==> src/rtl/pipe_flush_ctrl_pkg.sv <==
// Shared definitions for the pipeline flush controller.
//   state_e            controller state (RUN / REDIR / HALT)
//   EX_VECTOR_DEFAULT  exception entry PC
//   NSTAGE_DEFAULT     number of flushed stages
//   STG_*              bit index of each stage inside the flush vector
package pipe_ctrl_pkg;

  typedef enum logic [1:0] {
    RUN   = 2'd0,
    REDIR = 2'd1,
    HALT  = 2'd2
  } state_e;

  localparam logic [31:0] EX_VECTOR_DEFAULT = 32'hBFC0_0380;
  localparam int          NSTAGE_DEFAULT    = 4;

  localparam int STG_IF  = 0;
  localparam int STG_ID  = 1;
  localparam int STG_EXE = 2;
  localparam int STG_MEM = 3;

endpackage

==> src/rtl/pipe_flush_ctrl_if.sv <==
// Bundle between the WB stage / fetch and the flush controller.
//   master : the controller (consumes WB events and fetch accept,
//            drives flush, redirect, stall, halt and debug counter)
//   slave  : the surrounding pipeline
interface pipe_flush_ctrl_if
  import pipe_ctrl_pkg::*;
#(
  parameter int NSTAGE = NSTAGE_DEFAULT,
  parameter int CNT_W  = 16
);
  logic              ex;
  logic              eret;
  logic              hlt;
  logic [31:0]       epc_in;
  logic              if_allowin;
  logic [NSTAGE-1:0] flush;
  logic              redirect_valid;
  logic [31:0]       redirect_pc;
  logic              stall_if;
  logic              halted;
  logic [CNT_W-1:0]  flush_cnt;

  modport master (
    input  ex, eret, hlt, epc_in, if_allowin,
    output flush, redirect_valid, redirect_pc, stall_if, halted, flush_cnt
  );

  modport slave (
    output ex, eret, hlt, epc_in, if_allowin,
    input  flush, redirect_valid, redirect_pc, stall_if, halted, flush_cnt
  );
endinterface

==> src/rtl/pipe_flush_ctrl_sat_counter.sv <==
// Saturating up-counter.
//   clk, rst : clock and synchronous active-high reset
//   en       : increment request (ignored once the counter is full)
//   clr      : synchronous clear
//   q        : current count
module sat_counter #(
  parameter int W = 16
) (
  input  logic         clk,
  input  logic         rst,
  input  logic         en,
  input  logic         clr,
  output logic [W-1:0] q
);
  logic [W-1:0] count_reg;

  always_ff @(posedge clk) begin
    if (rst || clr) begin
      count_reg <= '0;
    end else if (en && (count_reg != {W{1'b1}})) begin
      count_reg <= count_reg + 1'b1;
    end
  end

  assign q = count_reg;
endmodule

==> src/rtl/pipe_flush_ctrl.sv <==
// Pipeline recovery sequencer beside the WB stage.
// Turns exception / ERET / halt reports into a one-cycle flush of all
// stages plus a PC redirect that is held until fetch accepts it. A halt
// is permanent until reset. Accepted ex/eret events are counted.
//   clk, rst : clock and synchronous active-high reset
//   bus      : pipe_flush_ctrl_if master side (WB events, fetch accept,
//              flush / redirect / stall / halted / flush_cnt outputs)
module pipe_flush_ctrl
  import pipe_ctrl_pkg::*;
#(
  parameter logic [31:0] EX_VECTOR = EX_VECTOR_DEFAULT,
  parameter int          NSTAGE    = NSTAGE_DEFAULT,
  parameter int          CNT_W     = 16
) (
  input  logic             clk,
  input  logic             rst,
  pipe_flush_ctrl_if.master bus
);
  state_e            state_reg, state_next;
  logic [31:0]       pc_reg, pc_next;
  logic [NSTAGE-1:0] flush_reg, flush_next;
  logic              cnt_en;

  always_ff @(posedge clk) begin
    if (rst) begin
      state_reg <= RUN;
      pc_reg    <= '0;
      flush_reg <= '0;
    end else begin
      state_reg <= state_next;
      pc_reg    <= pc_next;
      flush_reg <= flush_next;
    end
  end

  always_comb begin
    state_next = state_reg;
    pc_next    = pc_reg;
    flush_next = '0;
    cnt_en     = 1'b0;
    if (bus.hlt) begin
      // Halt wins over everything; only the entry cycle flushes.
      state_next = HALT;
      if (state_reg != HALT) flush_next = '1;
    end else begin
      case (state_reg)
        RUN: begin
          if (bus.ex) begin
            state_next = REDIR;
            pc_next    = EX_VECTOR;
            flush_next = '1;
            cnt_en     = 1'b1;
          end else if (bus.eret) begin
            state_next = REDIR;
            pc_next    = bus.epc_in;
            flush_next = '1;
            cnt_en     = 1'b1;
          end
        end
        REDIR: begin
          // A fresh exception retargets and restarts the handshake, so an
          // accept in the same cycle refers to the stale target and is dropped.
          if (bus.ex) begin
            pc_next    = EX_VECTOR;
            flush_next = '1;
            cnt_en     = 1'b1;
          end else if (bus.if_allowin) begin
            state_next = RUN;
          end
        end
        HALT: begin
          state_next = HALT;
        end
        default: begin
          state_next = RUN;
        end
      endcase
    end
  end

  sat_counter #(.W(CNT_W)) u_flush_cnt (
    .clk (clk),
    .rst (rst),
    .en  (cnt_en),
    .clr (1'b0),
    .q   (bus.flush_cnt)
  );

  // Redirect, stall and halt follow directly from the registered state.
  assign bus.flush          = flush_reg;
  assign bus.redirect_valid = (state_reg == REDIR);
  assign bus.redirect_pc    = pc_reg;
  assign bus.stall_if       = (state_reg != RUN);
  assign bus.halted         = (state_reg == HALT);
endmodule

==> src/flat_wrapper.sv <==
// flat-port wrapper written by rule: the top's interface ports become plain ports
module pipe_flush_ctrl_flat import pipe_ctrl_pkg::*;
#(
  parameter logic [31:0] EX_VECTOR = EX_VECTOR_DEFAULT,
  parameter int          NSTAGE    = NSTAGE_DEFAULT,
  parameter int          CNT_W     = 16
)
  (clk, rst, bus_ex, bus_eret, bus_hlt, bus_epc_in, bus_if_allowin, bus_flush, bus_redirect_valid, bus_redirect_pc, bus_stall_if, bus_halted, bus_flush_cnt);
  pipe_flush_ctrl_if #(.NSTAGE(NSTAGE), .CNT_W(CNT_W)) bus_i ();
  input  logic clk;
  input  logic rst;
  input wire logic [$bits(bus_i.ex)-1:0] bus_ex;
  input wire logic [$bits(bus_i.eret)-1:0] bus_eret;
  input wire logic [$bits(bus_i.hlt)-1:0] bus_hlt;
  input wire logic [$bits(bus_i.epc_in)-1:0] bus_epc_in;
  input wire logic [$bits(bus_i.if_allowin)-1:0] bus_if_allowin;
  output wire logic [$bits(bus_i.flush)-1:0] bus_flush;
  output wire logic [$bits(bus_i.redirect_valid)-1:0] bus_redirect_valid;
  output wire logic [$bits(bus_i.redirect_pc)-1:0] bus_redirect_pc;
  output wire logic [$bits(bus_i.stall_if)-1:0] bus_stall_if;
  output wire logic [$bits(bus_i.halted)-1:0] bus_halted;
  output wire logic [$bits(bus_i.flush_cnt)-1:0] bus_flush_cnt;
  assign bus_i.ex = bus_ex;
  assign bus_i.eret = bus_eret;
  assign bus_i.hlt = bus_hlt;
  assign bus_i.epc_in = bus_epc_in;
  assign bus_i.if_allowin = bus_if_allowin;
  assign bus_flush = bus_i.flush;
  assign bus_redirect_valid = bus_i.redirect_valid;
  assign bus_redirect_pc = bus_i.redirect_pc;
  assign bus_stall_if = bus_i.stall_if;
  assign bus_halted = bus_i.halted;
  assign bus_flush_cnt = bus_i.flush_cnt;
  pipe_flush_ctrl #(.EX_VECTOR(EX_VECTOR), .NSTAGE(NSTAGE), .CNT_W(CNT_W)) u_core (.clk(clk), .rst(rst), .bus(bus_i));
endmodule
==> config.mk <==
export PLATFORM = ihp-sg13g2
export DESIGN_NAME = pipe_flush_ctrl_flat
export DESIGN_NICKNAME = d
export VERILOG_FILES = /design/src/rtl/pipe_flush_ctrl_pkg.sv /design/src/rtl/pipe_flush_ctrl_if.sv /design/src/rtl/pipe_flush_ctrl_sat_counter.sv /design/src/rtl/pipe_flush_ctrl.sv /design/src/flat_wrapper.sv
export SDC_FILE = /design/constraint.sdc
export NUM_CORES = 1
export LEC_CHECK = 0
export ABC_CLOCK_PERIOD_IN_PS = 2200
export BUFFER_PORTS_ARGS = -buffer_cell sg13g2_buf_4
export CORE_AREA = 20 20 95 154
export CTS_CLUSTER_DIAMETER = 120
export DETAILED_ROUTE_END_ITERATION = 7
export DIE_AREA = 0 0 115 174
export MAX_ROUTING_LAYER = Metal4
export PLACE_DENSITY = 0.73
export REMOVE_ABC_BUFFERS = 1
export SLEW_MARGIN = 40
export SYNTH_ARGS = -nofsm -noshare
export SYNTH_HDL_FRONTEND = slang
export SYNTH_SLANG_ARGS = --single-unit
==> constraint.sdc <==
create_clock -name clk -period 2.2 [get_ports clk]
set_input_delay 0.44 -clock clk [delete_from_list [all_inputs] [get_ports clk]]
set_output_delay 0.44 -clock clk [all_outputs]
set_load 0.05 [all_outputs]
==> ihp-sg13g2_excerpts/config.mk <==
# Some lines of ihp-sg13g2/config.mk
# A value set with ?= is a default, which the design's own settings replace.
export DONT_USE_CELLS += \
sg13g2_lgcp_1 \
sg13g2_sighold \
sg13g2_slgcp_1 \
sg13g2_dfrbp_2
export MIN_ROUTING_LAYER    ?= Metal2
export MAX_ROUTING_LAYER    ?= Metal5
==> ihp-sg13g2_excerpts/tech.lef <==
# Some lines of ihp-sg13g2/lef/sg13g2_tech.lef
LAYER Metal2
  TYPE ROUTING ;
  DIRECTION VERTICAL ;
  PITCH 0.48 ;
  WIDTH 0.20 ;
END Metal2
LAYER Metal3
  TYPE ROUTING ;
  DIRECTION HORIZONTAL ;
  PITCH 0.42 ;
  WIDTH 0.20 ;
END Metal3
LAYER Metal4
  TYPE ROUTING ;
  DIRECTION VERTICAL ;
  PITCH 0.48 ;
  WIDTH 0.20 ;
END Metal4
LAYER Metal5
  TYPE ROUTING ;
  DIRECTION HORIZONTAL ;
  PITCH 0.42 ;
  WIDTH 0.20 ;
END Metal5
# Some lines of ihp-sg13g2/lef/sg13g2_stdcell.lef
SITE CoreSite
  CLASS CORE ;
  SIZE 0.48 BY 3.78 ;
END CoreSite
==> ihp-sg13g2_excerpts/setRC.tcl <==
# Some lines of ihp-sg13g2/setRC.tcl
# kohm/um and pF/um, for estimates until the routed wires are extracted.
set_layer_rc -layer Metal2 -resistance 2.53519E-03 -capacitance 1.69121E-04
set_layer_rc -layer Metal3 -resistance 1.54329E-03 -capacitance 1.82832E-04
set_layer_rc -layer Metal4 -resistance 6.31424E-04 -capacitance 1.66454E-04
set_layer_rc -layer Metal5 -resistance 6.84051E-04 -capacitance 8.57431E-05
set_wire_rc -signal -resistance 2.07259E-03 -capacitance 1.73072E-04
set_wire_rc -clock -resistance 2.48603E-03 -capacitance 1.44812E-04
==> ihp-sg13g2_excerpts/cells.lib <==
/* Excerpt of the cell library that the flow read, with its values unchanged. It holds, for a
   selection of cell families, the type with the most total area after synthesis (run 1). It also
   covers part of the worst setup path after layout (run 1). Some of that path's arcs have their
   delay table, in full. Further tables are examples, with their first few index points only. Other
   cells, attributes and tables are omitted. */
/* ihp-sg13g2/lib/sg13g2_stdcell_typ_1p20V_25C.lib */
library (sg13g2_stdcell_typ_1p20V_25C) {
  delay_model : table_lookup;
  capacitive_load_unit (1,pf);
  leakage_power_unit : "1pW";
  time_unit : "1ns";
  voltage_unit : "1V";
  nom_temperature : 25;
  nom_voltage : 1.2;
  operating_conditions (sg13g2_stdcell_typ_1p20V_25C) {
    process : 1;
    temperature : 25;
    voltage : 1.2;
  }
  power_lut_template (POWER_7x7ds1) {
    variable_1 : input_transition_time;
    variable_2 : total_output_net_capacitance;
  }
  lu_table_template (TIMING_DELAY_7x7ds1) {
    variable_1 : input_net_transition;
    variable_2 : total_output_net_capacitance;
  }
  power_lut_template (passive_POWER_7x1ds1) {
    variable_1 : input_transition_time;
  }
  cell (sg13g2_a21oi_1) {
    area : 9.072;
    cell_leakage_power : 114.477;
    pin (Y) {
      direction : "output";
      function : "!((A1*A2)+B1)";
      internal_power () {
        related_pin : "B1";
        rise_power (POWER_7x7ds1) {
          index_1 ("0.0186, 0.0966, 0.174");
          index_2 ("0.001, 0.0234, 0.039");
          values ( \
            "0.00220478, 0.00264468, 0.0026041", \
            "0.00214634, 0.00240001, 0.00244723", \
            "0.00229774, 0.00232475, 0.00238325" \
          );
        }
      }
    }
    pin (A1) {
      direction : "input";
      capacitance : 0.00301392;
    }
    pin (A2) {
      direction : "input";
      capacitance : 0.00304949;
    }
    pin (B1) {
      direction : "input";
      capacitance : 0.00287829;
    }
  }
  cell (sg13g2_buf_1) {
    area : 7.2576;
    cell_leakage_power : 110.317;
    pin (X) {
      direction : "output";
      function : "A";
      timing () {
        related_pin : "A";
        timing_sense : positive_unate;
        timing_type : combinational;
        cell_rise (TIMING_DELAY_7x7ds1) {
          index_1 ("0.0186, 0.0966, 0.174, 0.3294, 0.6408, 1.263, 2.5074");
          index_2 ("0.001, 0.0234, 0.039, 0.0648, 0.108, 0.18, 0.3");
          values ( \
            "0.0497009, 0.115315, 0.158891, 0.230819, 0.350969, 0.551218, 0.884669", \
            "0.0829743, 0.149228, 0.192875, 0.26469, 0.385024, 0.585176, 0.91895", \
            "0.103788, 0.170779, 0.214343, 0.286279, 0.406452, 0.606907, 0.940268", \
            "0.132908, 0.202704, 0.246186, 0.317797, 0.437829, 0.63809, 0.971759", \
            "0.172056, 0.249008, 0.292117, 0.363637, 0.483223, 0.683356, 1.01661", \
            "0.224761, 0.315172, 0.358203, 0.429152, 0.5489, 0.747993, 1.08054", \
            "0.295565, 0.406667, 0.45348, 0.525325, 0.64542, 0.845755, 1.1786" \
          );
        }
      }
    }
    pin (A) {
      direction : "input";
      capacitance : 0.00226339;
    }
  }
  cell (sg13g2_dfrbpq_1) {
    area : 48.9888;
    cell_leakage_power : 510.516;
    pin (Q) {
      direction : "output";
      function : "IQ";
    }
    pin (CLK) {
      direction : "input";
      capacitance : 0.00276968;
      internal_power () {
        rise_power (passive_POWER_7x1ds1) {
          index_1 ("0.0186, 0.0966, 0.174");
          values ( \
            "0.0110468, 0.0106605, 0.0106869" \
          );
        }
      }
    }
    pin (D) {
      direction : "input";
      capacitance : 0.00141962;
    }
    pin (RESET_B) {
      direction : "input";
      capacitance : 0.00508666;
    }
    ff (IQ,IQN) {
      clear : "RESET_B'";
      clocked_on : "CLK";
      next_state : "D";
    }
  }
  cell (sg13g2_nand3_1) {
    area : 9.072;
    cell_leakage_power : 87.1848;
    pin (Y) {
      direction : "output";
      function : "!(A*B*C)";
      timing () {
        related_pin : "B";
        timing_sense : negative_unate;
        timing_type : combinational;
        cell_fall (TIMING_DELAY_7x7ds1) {
          index_1 ("0.0186, 0.0966, 0.174, 0.3294, 0.6408, 1.263, 2.5074");
          index_2 ("0.001, 0.0234, 0.039, 0.0648, 0.108, 0.18, 0.3");
          values ( \
            "0.0533148, 0.188643, 0.281644, 0.435409, 0.692412, 1.12095, 1.83511", \
            "0.0793009, 0.223065, 0.316535, 0.470481, 0.727995, 1.15692, 1.87092", \
            "0.0964369, 0.254611, 0.349713, 0.504202, 0.761771, 1.19054, 1.9057", \
            "0.119542, 0.308527, 0.411013, 0.569884, 0.82877, 1.25777, 1.97299", \
            "0.151558, 0.395689, 0.514605, 0.689952, 0.960926, 1.39386, 2.10871", \
            "0.19783, 0.52577, 0.675432, 0.886294, 1.19177, 1.65365, 2.38264", \
            "0.268195, 0.709684, 0.911292, 1.18024, 1.55747, 2.09096, 2.88425" \
          );
        }
      }
    }
    pin (A) {
      direction : "input";
      capacitance : 0.00287977;
    }
    pin (B) {
      direction : "input";
      capacitance : 0.00300949;
    }
    pin (C) {
      direction : "input";
      capacitance : 0.00297917;
    }
  }
  cell (sg13g2_nor3_1) {
    area : 9.072;
    cell_leakage_power : 95.0841;
    pin (Y) {
      direction : "output";
      function : "!(A+B+C)";
    }
    pin (A) {
      direction : "input";
      capacitance : 0.00301098;
    }
    pin (B) {
      direction : "input";
      capacitance : 0.00302226;
    }
    pin (C) {
      direction : "input";
      capacitance : 0.00289876;
    }
  }
  cell (sg13g2_or2_1) {
    area : 9.072;
    pin (X) {
      direction : "output";
      function : "(A+B)";
      timing () {
        related_pin : "B";
        timing_sense : positive_unate;
        timing_type : combinational;
        cell_fall (TIMING_DELAY_7x7ds1) {
          index_1 ("0.0186, 0.0966, 0.174, 0.3294, 0.6408, 1.263, 2.5074");
          index_2 ("0.001, 0.0234, 0.039, 0.0648, 0.108, 0.18, 0.3");
          values ( \
            "0.0860163, 0.150795, 0.186651, 0.244755, 0.340859, 0.500857, 0.767174", \
            "0.117977, 0.183621, 0.219802, 0.277703, 0.373874, 0.533891, 0.800031", \
            "0.140645, 0.207804, 0.244218, 0.302437, 0.398807, 0.558768, 0.825166", \
            "0.173712, 0.24389, 0.280525, 0.338969, 0.435678, 0.595908, 0.862273", \
            "0.219241, 0.296161, 0.333912, 0.39195, 0.488291, 0.648049, 0.914875", \
            "0.278542, 0.368128, 0.406942, 0.465618, 0.561354, 0.720658, 0.987016", \
            "0.355177, 0.464747, 0.507278, 0.568846, 0.667107, 0.827075, 1.09223" \
          );
        }
      }
    }
    pin (A) {
      direction : "input";
      capacitance : 0.00246875;
    }
    pin (B) {
      direction : "input";
      capacitance : 0.00229712;
    }
  }
}
After elaboration in Yosys (flattened, before gate mapping) --
Cells that the tools add are included.
Storage, ports and cells: bits in registers 54, input bits 38, output and inout port bits 55, logic and storage cells 47
Cells by class: add/sub/neg operators 1, eq/ne operators 11, multiplexer cells 21, bitwise logic cells 1, reduce and logical (&&, ||, !) cells 8
Operators with widths (number):
- $mux 32 | 3
- $pmux 32 s2 | 1
- $mux 4 | 5
- $add 16x1->16 const B | 1
- $ne 16x16->1 const B | 1
- $mux 2 | 5
- $ne 3x3->1 const B | 3
- $ne 2x2->1 const B | 4
- $pmux 4 s2 | 1
- $pmux 2 s3 | 1
- $reduce_and 3->1 | 2
- $mux 1 | 4
- $ne 4x4->1 const B | 1
- $reduce_and 4->1 | 1
- $reduce_bool 2->1 | 2
- $eq 2x1->1 const B | 1
- $eq 2x2->1 const B | 1
- $logic_not 2->1 | 1
- $pmux 1 s2 | 1
- $reduce_or 2->1 | 1
- $logic_and 1x1->1 | 1
- $not 1->1 | 1

Longest topological paths before layout --
Gate-level depths: netlist (run 1).
word-level depth 5, depth in mapped cells 6, mapped depth without buffers 5

Modules after synthesis --
A second synthesis (run 1) with hierarchy kept.
Unflattened totals: cells, all modules 294, area total of the unflattened synthesis 4791.1 sq um
By module, submodules not included:
- pipe_flush_ctrl | times used 1, cells each 196, area an instance 3189.0 sq um, sequential area each 1714.6 sq um
- sat_counter | times used 1, cells each 98, area an instance 1602.1 sq um, sequential area each 783.8 sq um

Worst setup path before layout (run 1) --
Ideal clock, no wire load.
path kind flip-flop to flip-flop, from register u_core.u_flush_cnt.count_reg[2], in the netlist u_core.u_flush_cnt.q[2], to register u_core.u_flush_cnt.count_reg[14], in the netlist u_core.u_flush_cnt.q[14], setup time 0.118 ns, arrival 1.194 ns, data required time 2.082 ns, path slack 0.888 ns, cell stages (with the launch flop) 6, path buffers 0, clock period less this slack 1.312 ns, cell sequence dfrbpq_1 > and4_2 > nand2_2 > nor4_2 > a21o_1 > and3_1
Between the ends: longest elaborated chain between the ends 2, elaborated cells between the ends (all ways) 3, classes of those cells 1 x add/sub; 1 x eq/ne; 1 x reduce/logical
Ends and longest elaborated chain:
- from (decl) | RTL line pipe_flush_ctrl_sat_counter.sv:15 | logic [W-1:0] count_reg;
- from (signal assigned) | RTL line pipe_flush_ctrl_sat_counter.sv:21 | count_reg <= count_reg + 1'b1;
- branches (longest 2 deep; another with $add 16x1->16)
Parallel ways; which one is timed is not known. A chain may end at the register's enable or synchronous reset.

Worst setup path after layout (run 1) --
from input port bus_hlt, to register u_core.pc_reg[6], in the netlist u_core.bus.redirect_pc[6]
Between the ends: longest elaborated chain between the ends 2
Ends and longest elaborated chain:
- from (decl) | RTL line flat_wrapper.sv:14 | input wire logic [$bits(bus_i.hlt)-1:0] bus_hlt;
- $not 1->1 (no line)
- $reduce_and 4->1 (no line)
- to (signal assigned) | RTL line pipe_flush_ctrl.sv:31 | pc_reg <= pc_next;
- to (decl) | RTL line pipe_flush_ctrl.sv:20 | logic [31:0] pc_reg, pc_next;
Every way passes these cells.

Use of the excerpt's cells after synthesis (run 1) --
Cells by type:
- dfrbpq_1 | number 51, area 2498.4 sq um
- a21oi_1 | number 34, area 308.4 sq um
- nor3_1 | number 32, area 290.3 sq um
- nand3_1 | number 23, area 208.7 sq um
- buf_1 | number 18, area 130.6 sq um
- or2_1 | number 3, area 27.2 sq um
- other types (21) | number 93, area 838.3 sq um
- total | number 254, area 4301.9 sq um

Cell delays on the worst setup path of the routed design (run 1) --
Extracted parasitics: loads include the wires, and delays are computed at the effective capacitance, not at the whole load.
Start of the path: path kind input port to flip-flop, input arrival 0.4400 ns
Arcs:
- buf_4 | pins A->X, transitions fall->fall, input wire delay 0.0000 ns, input slew 0.0001 ns, fanout 3, load 0.0110 pF, cell delay 0.0605 ns
- or2_1 | pins B->X, transitions fall->fall, input wire delay 0.0001 ns, input slew 0.0226 ns, fanout 3, load 0.0152 pF, cell delay 0.1286 ns
- a21oi_2 | pins B1->Y, transitions fall->rise, input wire delay 0.0002 ns, input slew 0.0630 ns, fanout 6, load 0.0257 pF, cell delay 0.1314 ns
- buf_1 | pins A->X, transitions rise->rise, input wire delay 0.0003 ns, input slew 0.1311 ns, fanout 7, load 0.0280 pF, cell delay 0.1715 ns
- buf_1 | pins A->X, transitions rise->rise, input wire delay 0.0004 ns, input slew 0.1204 ns, fanout 5, load 0.0240 pF, cell delay 0.1573 ns
- buf_1 | pins A->X, transitions rise->rise, input wire delay 0.0003 ns, input slew 0.1043 ns, fanout 6, load 0.0250 pF, cell delay 0.1557 ns
- nand3_1 | pins B->Y, transitions rise->fall, input wire delay 0.0002 ns, input slew 0.1082 ns, fanout 1, load 0.0044 pF, cell delay 0.1040 ns
- a21oi_1 | pins A2->Y, transitions fall->rise, input wire delay 0.0000 ns, input slew 0.0704 ns, fanout 1, load 0.0037 pF, cell delay 0.0898 ns
At the end point: arrival 1.4404 ns, data required time 2.3108 ns, path slack 0.8705 ns

==> results of run 1 <==
## critical path, delay by kind of cell
kind,cells,cell delay (ns)
AOI/OAI and AO/OA,2,0.22
buffers and inverters,4,0.55
and+or+nand+nor,2,0.23
## layer usage
layer / track usage / wire, microns / vias to the layer above
Metal3: 0.09071 / 3663 / 35
Metal2: 0.1968 / 5910 / 973
Metal5: - / 0 / -
Metal1: - / - / 1187
Metal4: 0 / 134 / 0
## layout make-up
cell class,instances,area (sq um)
timing repair buffer,116,1510
clock buffer,9,130.6
clock inverter,5,27.22
tie,51,370.1
inverter,7,38.10
fill,508,3369
sequential,51,2498
multi-input combinational,176,1618
## metrics by stage
stage	instance area [sq um]	util	setup slack, ns	instances	total power, mW
floorplan	4525	-	0.5894	285	1.439
global placement	6035	0.6311	0.6891	401	1.560
detailed placement	6035	0.6311	0.6320	401	1.562
CTS	6193	0.6476	0.8813	415	1.920
global route	6193	0.6476	0.7704	415	1.970
finish	6193	0.6476	0.8705	415	1.907
## cell usage in the layout (no fill, tap or decap)
| cell type | count |
|---|---|
| buf_4 | 101 |
| dfrbpq_1 | 51 |
| tiehi | 51 |
| a21oi_1 | 34 |
| nor3_1 | 32 |
| nand2_1 | 26 |
| buf_1 | 24 |
| nand3_1 | 23 |
| nor2_1 | 20 |
| inv_1 | 12 |
| nand4_1 | 6 |
| and4_1 | 4 |
| o21ai_1 | 4 |
| or2_1 | 3 |
| nand2b_1 | 3 |
| nor2b_1 | 3 |
| and3_1 | 3 |
| xor2_1 | 3 |
| and2_1 | 3 |
| a21o_1 | 2 |
| a21oi_2 | 1 |
| and4_2 | 1 |
| nand2_2 | 1 |
| nor4_2 | 1 |
| or3_1 | 1 |
| xnor2_1 | 1 |
| nor4_1 | 1 |
## power by group through the flow
| stage | logic (mW) | registers (mW) | clock network (mW) |
|---|---|---|---|
| 6_report | 0.239 | 1.30 | 0.363 |
| 5_1_grt | 0.256 | 1.31 | 0.408 |
| 4_1_cts | 0.240 | 1.30 | 0.376 |
| 3_5_place_dp | 0.239 | 1.32 | 0 |
| 3_3_place_gp | 0.237 | 1.32 | 0 |
| 2_1_floorplan | 0.0610 | 1.38 | 0 |
## how the worst min path moves through the flow
stage	startpoint	endpoint	depth (start not counted)
3_3_place_gp	u_core.bus.redirect_pc[1]$_SDFFE_PP0P_	u_core.bus.redirect_pc[1]$_SDFFE_PP0P_	2
6_report	u_core.bus.redirect_pc[0]$_SDFFE_PP0P_	u_core.bus.redirect_pc[0]$_SDFFE_PP0P_	2
2_1_floorplan	u_core.state_reg[1]$_SDFFE_PP0P_	u_core.state_reg[1]$_SDFFE_PP0P_	2
3_5_place_dp	u_core.bus.redirect_pc[15]$_SDFFE_PP0P_	u_core.bus.redirect_pc[15]$_SDFFE_PP0P_	2
5_1_grt	u_core.bus.redirect_pc[4]$_SDFFE_PP0P_	u_core.bus.redirect_pc[4]$_SDFFE_PP0P_	2
4_1_cts	u_core.bus.redirect_pc[15]$_SDFFE_PP0P_	u_core.bus.redirect_pc[15]$_SDFFE_PP0P_	2
## logic make-up (layout without fill, tap and decap cells)
kind of cell | Yosys count | count (layout)
other | 1 | 51
and+or+nand+nor | 131 | 131
AOI/OAI and AO/OA | 41 | 41
xor gates and xnor gates | 4 | 4
buffers and inverters | 26 | 137
DFF | 51 | 51
==> results.txt, run 1 <==
Run status - finished clean
Slowest CP cell - buf_1
IO Port Bufs - 92
Synth Instances - 254
Final max-slew violation count - 0
Pin count of the biggest net entering global routing - 9
Ports - 93
Antenna Cells - 0
Final Skew - 0.005872 ns
Initial DRT Pass Iterations - 4
Relative slew slack - 0.8835
Yosys cell types - 27
Synth area leader - dfrbpq_1
First-pass GRT wire length - 14,930 microns
CTS buffer count - 9
Max-fanout violation count - 0
Global route overflow - 0
Area grow syn2layout - 43.95%
Fmax achieved - 752.1 MHz
Syn Area/Cell - 16.94 sq um
Core area - 0.009562 sq mm
Seq pwr share - 0.684
Layout cell share with drive strength beyond 1 - 0.2530
DRC Markers - 0
Crit-path max FO - 7
Max reg flops - 32
Resized Gates After CTS - 0
Clock sinks - 51
Post-synth top area share - 0.5808
Max Cap Viol - 0
R2r startpoint - u_core.u_flush_cnt.q[2]$_SDFFE_PP0P_
RSZ-0062 raised after global routing - no
Post-synth top cells - 51 x dfrbpq_1, 34 x a21oi_1, 32 x nor3_1
Most frequent CP cell - buf_1
Worst-path clk slew - 0.05 ns
Site Rows - 34
Initial core utilization - 0.4499
Hold buffers post-CTS - 0
Mux contribution to synthesized area - 0
Max Buffers Root-to-Sink - 2
Area contributors post-synth - dfrbpq_1 58%, a21oi_1 7.2%, nor3_1 6.7%
Initial DRC Count - 99
Worst slew pin tran - 0.2920 ns
Xor/xnor cell area share of the yosys netlist - 0.01350
Detailed Route WL - 9708 microns
Sequential area share after synthesis - 0.5808
Setup TNS Final - 0 ns
TritonCTS clock tree - built
Pwr dens - 308.0 mW/mm^2
Worst Path Arrival - 1.44 ns
Die ar. - 0.02001 sq mm
Main combinational cell family by area after synthesis - simple AND/OR/NAND/NOR gates
Switching pwr - 0.3640 mW
Post-CTS Setup Inserts - 0
N_taps - 0
Clock power frac - 0.191
Vias in the first global route - 2,209
Internal - 1.543 mW
Number of antenna violations at the first check in global routing - 0
Most numerous cell in the Yosys netlist - dfrbpq_1
Comb power frac - 0.125
Simple-Gate Fraction of Synth Area - 0.2733
R2R depth - 5
Worst path max stage delay - 0.17 ns
Startpoint Class - input port
DR WL/cell - 23.39 microns
Tcrit/Tclk final - 0.6043
Clock Latency Late Sink - 0.23 ns
Endpoints failing setup - 0
Chip Height - 174 microns
DR vias/cell - 5.289
GR Util All Layers - 0.09546
R2R setup slack - 0.91 ns
Routed Antenna Nets - 0
Worst hold slack - 0.2979 ns
WP data required - 2.31 ns
GPL Wtd Cong - 0.6531
Routed via count - 2,195
Setup crit end kind - flop
Worst vdd ir - 3092 uV
Dominant synthesized flop cell - dfrbpq_1
Final Hold Fails - 0
Tmin final - 1.330 ns
Leakage - 243.1 nW
Clock root buffer - buf_4
CP endpoint - u_core.bus.redirect_pc[6]$_SDFFE_PP0P_
Hold Crit Class - reg -> reg
Die width - 115 microns
Setup crit start - bus_hlt
YS warnings - 1
H-tree depth - 3
Worst-path cell chain - buf_4, or2_1, a21oi_2, buf_1, buf_1, buf_1, nand3_1, a21oi_1
Syn Std Cell Area - 0.004302 sq mm
# nets final - 450
RR Endpoint - u_core.u_flush_cnt.q[10]$_SDFFE_PP0P_
Count of state elements after synthesis - 51
Switching part of the total - 0.1909
Compound-gate portion of the synthesized area - 0.08941
Hpwl dp - 8143 microns
Crit Path Class - in -> reg
(Power assumes the default switching activity.)
==> inputs of run 2 (changes only) <==
ABC_CLOCK_PERIOD_IN_PS = 1110   (was 2200)
PLACE_DENSITY = 0.75   (was 0.73)
clock period = 1.11 ns   (was 2.2 ns; I/O delays follow)
==> run 2 against run 1 <==
The flow now finishes with violations (setup timing). Cell area is 10% higher. Worst hold slack got worse by 0.14 ns. Setup slack worse by 0.90 ns. Via count rose by 7.5%. Clock skew rose by 0.00081 ns. Cell count is 12% higher. Non-clock buffer count up 49. Combinational power is 130% higher. Count of clock-buffer cells in the layout did not move. Sequential power is 98% higher. Register-to-register slack worse by 0.94 ns. Global-route usage is 0.88 points higher.
==> results.txt, run 2 (synthesis results as in run 1) <==
Startpoint Class - flop
Final worst slack - -0.02910 ns (-0.8996 ns)
Worst slew pin tran - 0.1762 ns (-0.1158 ns)
Worst vdd ir - 5985 uV (+94%)
Detailed Route WL - 10,880 microns (+12%)
Core Util, Final - 0.7137 (+0.06603)
Slowest CP cell - and4_2
Layout cell share with drive strength beyond 1 - 0.3297 (+0.07673)
GPL Wtd Cong - 0.6602 (+1.1%)
Max Buffers Root-to-Sink - 2 (unchanged)
DR WL/cell - 23.45 microns (+0.23%)
Fmax achieved - 877.9 MHz
N_taps - 0 (unchanged)
Max Cap Viol - 0 (unchanged)
Pin count of the biggest net entering global routing - 9 (unchanged)
Worst path max stage delay - 0.22 ns (+0.05 ns)
Tmin final - 1.139 ns
GR Util All Layers - 0.1043 (+0.008807)
Routed wl Metal3 - 3834 microns (+4.7%)
CTS buffer count - 9 (unchanged)
Endpoints failing setup - 4 (+4)
Vias in the first global route - 2,489 (+13%)
DR vias/cell - 5.086 (-3.8%)
Number of antenna violations at the first check in global routing - 0 (unchanged)
Worst-path cell chain - and4_2, and4_1, buf_2, nand4_1, xor2_1, nor2_1
Chip Height - 174 microns (unchanged)
First-pass GRT wire length - 16,390 microns (+9.8%)
Max-fanout violation count - 0 (unchanged)
Violated checks - setup timing
Hold buffers post-CTS - 0 (unchanged)
Final max-slew violation count - 0 (unchanged)
Routed via count - 2,360 (+7.5%)
Setup WS pre-CTS - -0.09587 ns (-0.7279 ns)
Hpwl dp - 8773 microns (+7.7%)
Metal4 wire length - 136 microns (+1.5%)
Setup crit end kind - flop
WP data required - 1.21 ns (-1.10 ns)
Commonest non-fill, non-tap cell in the layout - buf_4
Tcrit/Tclk final - 1.026
Run status - complete, but fails checks
Worst Path Arrival - 1.24 ns (-0.20 ns)
Clock Latency Late Sink - 0.23 ns (about the same)
Max reg flops - 32 (unchanged)
Leakage - 210.3 nW (-13%)
Worst-path clk slew - 0.05 ns (about the same)
Site Rows - 34 (unchanged)
Die width - 115 microns (unchanged)
Crit-path max FO - 4 (-3)
Initial DRC Count - 129 (+30%)
Clock root buffer - buf_4
Initial DRT Pass Iterations - 4 (unchanged)
Core area - 0.009562 sq mm (unchanged)
Pwr dens - 563.8 mW/mm^2 (+83%)
Routed Antenna Nets - 0 (unchanged)
Final Skew - 0.006683 ns (+0.0008113 ns)
Most frequent cells in the layout - 103 x buf_4, 51 x tiehi, 49 x dfrbpq_1
Fillers - 496 (-2.4%)
Die ar. - 0.02001 sq mm (unchanged)
Clock sinks - 51 (unchanged)
Final Hold Fails - 0 (unchanged)
Area grow syn2layout - 58.63%
Initial core utilization - 0.4499 (unchanged)
DRC Markers - 0 (unchanged)
Relative slew slack - 0.9297 (+0.04619)
Hold Crit Class - in -> reg
Antenna Cells - 0 (unchanged)
Ports - 93 (unchanged)
IO Port Bufs - 92 (unchanged)
# nets final - 499 (+11%)
RSZ-0062 raised after global routing - yes
WL Metal2 - 6909 microns (+17%)
Crit Path Class - reg -> reg
TritonCTS clock tree - built
H-tree depth - 3 (unchanged)
Global route overflow - 0 (unchanged)
==> run 2: repair_timing <==
action | 4_1_cts | 5_1_grt
endpoints found under the hold margin | 0 | 0
setup buffers | 4 | 6
pin swaps | 12 | 22
endpoints found under the setup margin | 14 | 50
resized for setup | 6 | 33
==> run 2: layer usage <==
layer | share of wire | track usage | up-vias
Metal3 | 0.35 | 0.09834 | 30
Metal5 | 0 | - | -
Metal4 | 0.013 | 0 | 0
Metal2 | 0.64 | 0.2158 | 1044
Metal1 | - | - | 1286
==> run 2: layout make-up <==
class	count	area [sq um]	area share
Clock buffer	9	130.6	0.01914
Clock inverter	5	27.22	0.003988
Inverter	7	39.92	0.005850
Multi-Input combinational cell	176	1738	0.2547
Sequential cell	51	2502	0.3667
Tie cell	51	370.1	0.05424
Timing Repair Buffer	165	2016	0.2954
==> run 2: path summary, 6_finish.rpt <==
kind	cells past startpoint	endpoint	start	slack, ns
worst max-delay path	6	u_core.u_flush_cnt.q[11]$_SDFFE_PP0P_	u_core.u_flush_cnt.q[2]$_SDFFE_PP0P_	-0.03
worst min-delay path	3	u_core.bus.redirect_pc[6]$_SDFFE_PP0P_	bus_epc_in[6]	0.16
worst max register to register	6	u_core.u_flush_cnt.q[11]$_SDFFE_PP0P_	u_core.u_flush_cnt.q[2]$_SDFFE_PP0P_	-0.03
worst min register to register	2	u_core.bus.redirect_pc[17]$_SDFFE_PP0P_	u_core.bus.redirect_pc[17]$_SDFFE_PP0P_	0.30
==> run 2: critical path: cells and delay by family (launching register included) <==
| family | cells | cell delay [ns] |
|---|---|---|
| xor+xnor | 1 | 0.13 |
| flops | 1 | 0.19 |
| buf+inv | 1 | 0.09 |
| simple gates | 4 | 0.59 |
==> run 2: through the flow <==
| stage | TNS (ns) | area (sq um) | hold WS, ns | std cells | total power [mW] |
|---|---|---|---|---|---|
| 6_report | -0.08699 | 6824 | 0.1586 | 464 | 3.847 |
| 5_1_grt | -1.233 | 6824 | 0.1457 | 464 | 3.972 |
| 4_1_cts | -0.04393 | 6597 | 0.1476 | 459 | 3.827 |
| 3_5_place_dp | -1.511 | 6381 | 0.2888 | 441 | 3.125 |
| 3_3_place_gp | -0.7491 | 6381 | 0.2839 | 441 | 3.117 |
| 2_1_floorplan | -5.505 | 4525 | 0.2747 | 285 | 2.852 |
==> run 2: report_power, final <==
part | switching [mW] | total (mW) | internal, mW
combinational | 0.311 | 0.544 | 0.233
sequential | 0.0243 | 2.58 | 2.56
clock | 0.408 | 0.721 | 0.313
==> inputs of run 3 (changes only) <==
RECOVER_POWER = 100   (was unset)
==> run 3 against run 2 <==
The flow still finishes with violations (setup timing). Cell area is 5.5% lower. Core utilization is 3.9 points lower. Routed wire length is 0.26% higher. Critical path depth is 2 higher. Worst hold slack better by 0.0024 ns. Global-route usage stayed put. Setup slack better by 0.0035 ns. Non-clock buffer count stayed put. Sequential cell count stayed put.
==> results.txt, run 3 (synthesis results as in run 1) <==
Run status - complete, but fails checks
Violated checks - setup timing
R2R setup slack - -0.03 ns (about the same)
Most frequent CP cell - buf_1
Chip Height - 174 microns (unchanged)
Die width - 115 microns (unchanged)
Tcrit/Tclk final - 1.023 (-0.003158)
Pin count of the biggest net entering global routing - 9 (unchanged)
Core area - 0.009562 sq mm (unchanged)
N_taps - 0 (unchanged)
CTS buffer count - 9 (unchanged)
Crit-path max FO - 4 (unchanged)
Metal4 wire length - 320 microns (+140%)
Commonest non-fill, non-tap cell in the layout - buf_1
Area grow syn2layout - 49.89%
Worst slew pin tran - 0.2556 ns (+0.07939 ns)
Clock root buffer - buf_4
Max Buffers Root-to-Sink - 2 (unchanged)
Design area - 0.006448 sq mm (-5.5%)
Antenna Cells - 0 (unchanged)
Worst vdd ir - 8365 uV (+40%)
DR vias/cell - 5.127 (+0.81%)
DRC Markers - 0 (unchanged)
Setup TNS Final - -0.08002 ns (+0.006964 ns)
Worst hold stages - 3 (unchanged)
# nets final - 499 (unchanged)
Final Hold Fails - 0 (unchanged)
Final worst slack - -0.02560 ns (+0.003505 ns)
Slowest CP cell - dfrbpq_1
First-pass GRT wire length - 16,390 microns (unchanged)
Initial DRC Count - 141 (+9.3%)
Most frequent cells in the layout - 99 x buf_1, 51 x buf_4, 51 x tiehi
Worst Path Arrival - 1.24 ns (about the same)
Max-fanout violation count - 0 (unchanged)
Routed wl Metal3 - 3860 microns (+0.68%)
Final Skew - 0.005521 ns (-0.001162 ns)
Die ar. - 0.02001 sq mm (unchanged)
Worst Min Path Start - bus_epc_in[6]
R2R depth - 8 (+2)
Placement Cell Area - 0.006381 sq mm (unchanged)
Routed via count - 2,379 (+0.81%)
Top sig layer - Metal4
Hold buffers post-CTS - 0 (unchanged)
Initial core utilization - 0.4499 (unchanged)
Hold Crit Class - in -> reg
Total power - 3.789 mW (-1.5%)
Clock sinks - 51 (unchanged)
Setup WS pre-CTS - -0.09587 ns (unchanged)
Endpoints failing setup - 4 (unchanged)
Clock Latency Late Sink - 0.23 ns (about the same)
H-tree depth - 3 (unchanged)
Hpwl dp - 8773 microns (unchanged)
Relative slew slack - 0.8981 (-0.03166)
Routed Antenna Nets - 0 (unchanged)
Startpoint Class - flop
Layout cell share with drive strength beyond 1 - 0.2198 (-0.1099)
Leakage - 220.2 nW (+4.7%)
R2r startpoint - u_core.state_reg[1]$_SDFFE_PP0P_
Worst-path clk slew - 0.05 ns (about the same)
WP data required - 1.21 ns (about the same)
Crit Path Class - reg -> reg
Max Cap Viol - 0 (unchanged)
Min-Delay Endpoint - u_core.bus.redirect_pc[6]$_SDFFE_PP0P_
Tmin final - 1.136 ns (-0.003505 ns)
Worst path max stage delay - 0.19 ns (-0.03 ns)
Max reg flops - 32 (unchanged)
RSZ-0062 raised after global routing - yes
DR WL/cell - 23.51 microns (+0.26%)
Worst-path cell chain - or2_1, buf_2, a21oi_2, buf_1, nand3_1, buf_1, xor2_1, nor2_1
WL Metal2 - 6726 microns (-2.6%)
TritonCTS clock tree - built
Initial DRT Pass Iterations - 4 (unchanged)
Number of antenna violations at the first check in global routing - 0 (unchanged)
Site Rows - 34 (unchanged)
Pwr dens - 587.7 mW/mm^2 (+4.2%)
Vias in the first global route - 2,489 (unchanged)
Final max-slew violation count - 0 (unchanged)
Detailed Route WL - 10,910 microns (+0.26%)
GPL Wtd Cong - 0.6602 (unchanged)
IO Port Bufs - 92 (unchanged)
Ports - 93 (unchanged)
Global route overflow - 0 (unchanged)
Setup crit end kind - flop
Fmax achieved - 880.6 MHz (+0.31%)
Worst hold slack - 0.1609 ns (+0.002364 ns)
RR Endpoint - u_core.u_flush_cnt.q[7]$_SDFFE_PP0P_
GR Util All Layers - 0.1043 (unchanged)
==> run 3: cell count changes in the layout (fill, tap and decap cells not counted) <==
cell,change
buf_1,+51
buf_2,+1
buf_4,-52
==> run 3: through the flow <==
step	std cells	util
final	464	0.6744
after global routing	464	0.6744
after CTS	459	0.6899
after detailed placement	441	0.6674
after global placement	441	0.6674
after floorplan	285	-
==> run 3: repair_timing <==
action,in CTS,in global routing
setup buffers,4,6
pin swaps,12,22
gates resized for setup,6,33
setup endpoints to repair,14,50
==> run 3: worst max path at each step <==
stage / start / to / slack [ns] / depth (start not counted)
3_5_place_dp: bus_hlt / u_core.bus.redirect_pc[25]$_SDFFE_PP0P_ / -0.1 / 7
4_1_cts: u_core.u_flush_cnt.q[0]$_SDFFE_PP0P_ / u_core.u_flush_cnt.q[10]$_SDFFE_PP0P_ / -0.03 / 6
5_1_grt: u_core.state_reg[0]$_SDFFE_PP0P_ / u_core.u_flush_cnt.q[10]$_SDFFE_PP0P_ / -0.11 / 8
3_3_place_gp: u_core.u_flush_cnt.q[10]$_SDFFE_PP0P_ / u_core.u_flush_cnt.q[1]$_SDFFE_PP0P_ / -0.09 / 6
2_1_floorplan: bus_hlt / u_core.u_flush_cnt.q[14]$_SDFFE_PP0P_ / -0.28 / 5
6_report: u_core.state_reg[1]$_SDFFE_PP0P_ / u_core.u_flush_cnt.q[7]$_SDFFE_PP0P_ / -0.03 / 8
==> run 3: critical path: cells and delay by family, from the launching register on <==
kind	cells	cell delay, ns
AOI/OAI and AO/OA	1	0.11
xor gates and xnor gates	1	0.09
buffers and inverters	3	0.30
DFF	1	0.19
and+or+nand+nor	3	0.31
==> run 3: power by group <==
group          total (mW)  switching (mW)  internal (mW)
clock network       0.715           0.402          0.313
registers            2.58          0.0207           2.56
logic               0.495           0.311          0.185
total                3.79           0.733           3.06
==> run 3: routing by layer <==
metal / GRT usage / vias up
Metal1: - / 1283
Metal2: 0.2158 / 1062
Metal3: 0.09834 / 34
Metal4: 0 / 0
Metal5: - / -
==> run 3: final cells by class <==
cell class	count	area (sq um)
Tie cell	51	370.1
Timing Repair Buffer	165	1640
Inverter	7	39.92
Sequential cell	51	2502
Multi-Input combinational cell	176	1738
Clock inverter	5	27.22
Clock buffer	9	130.6
Fill cell	532	3114
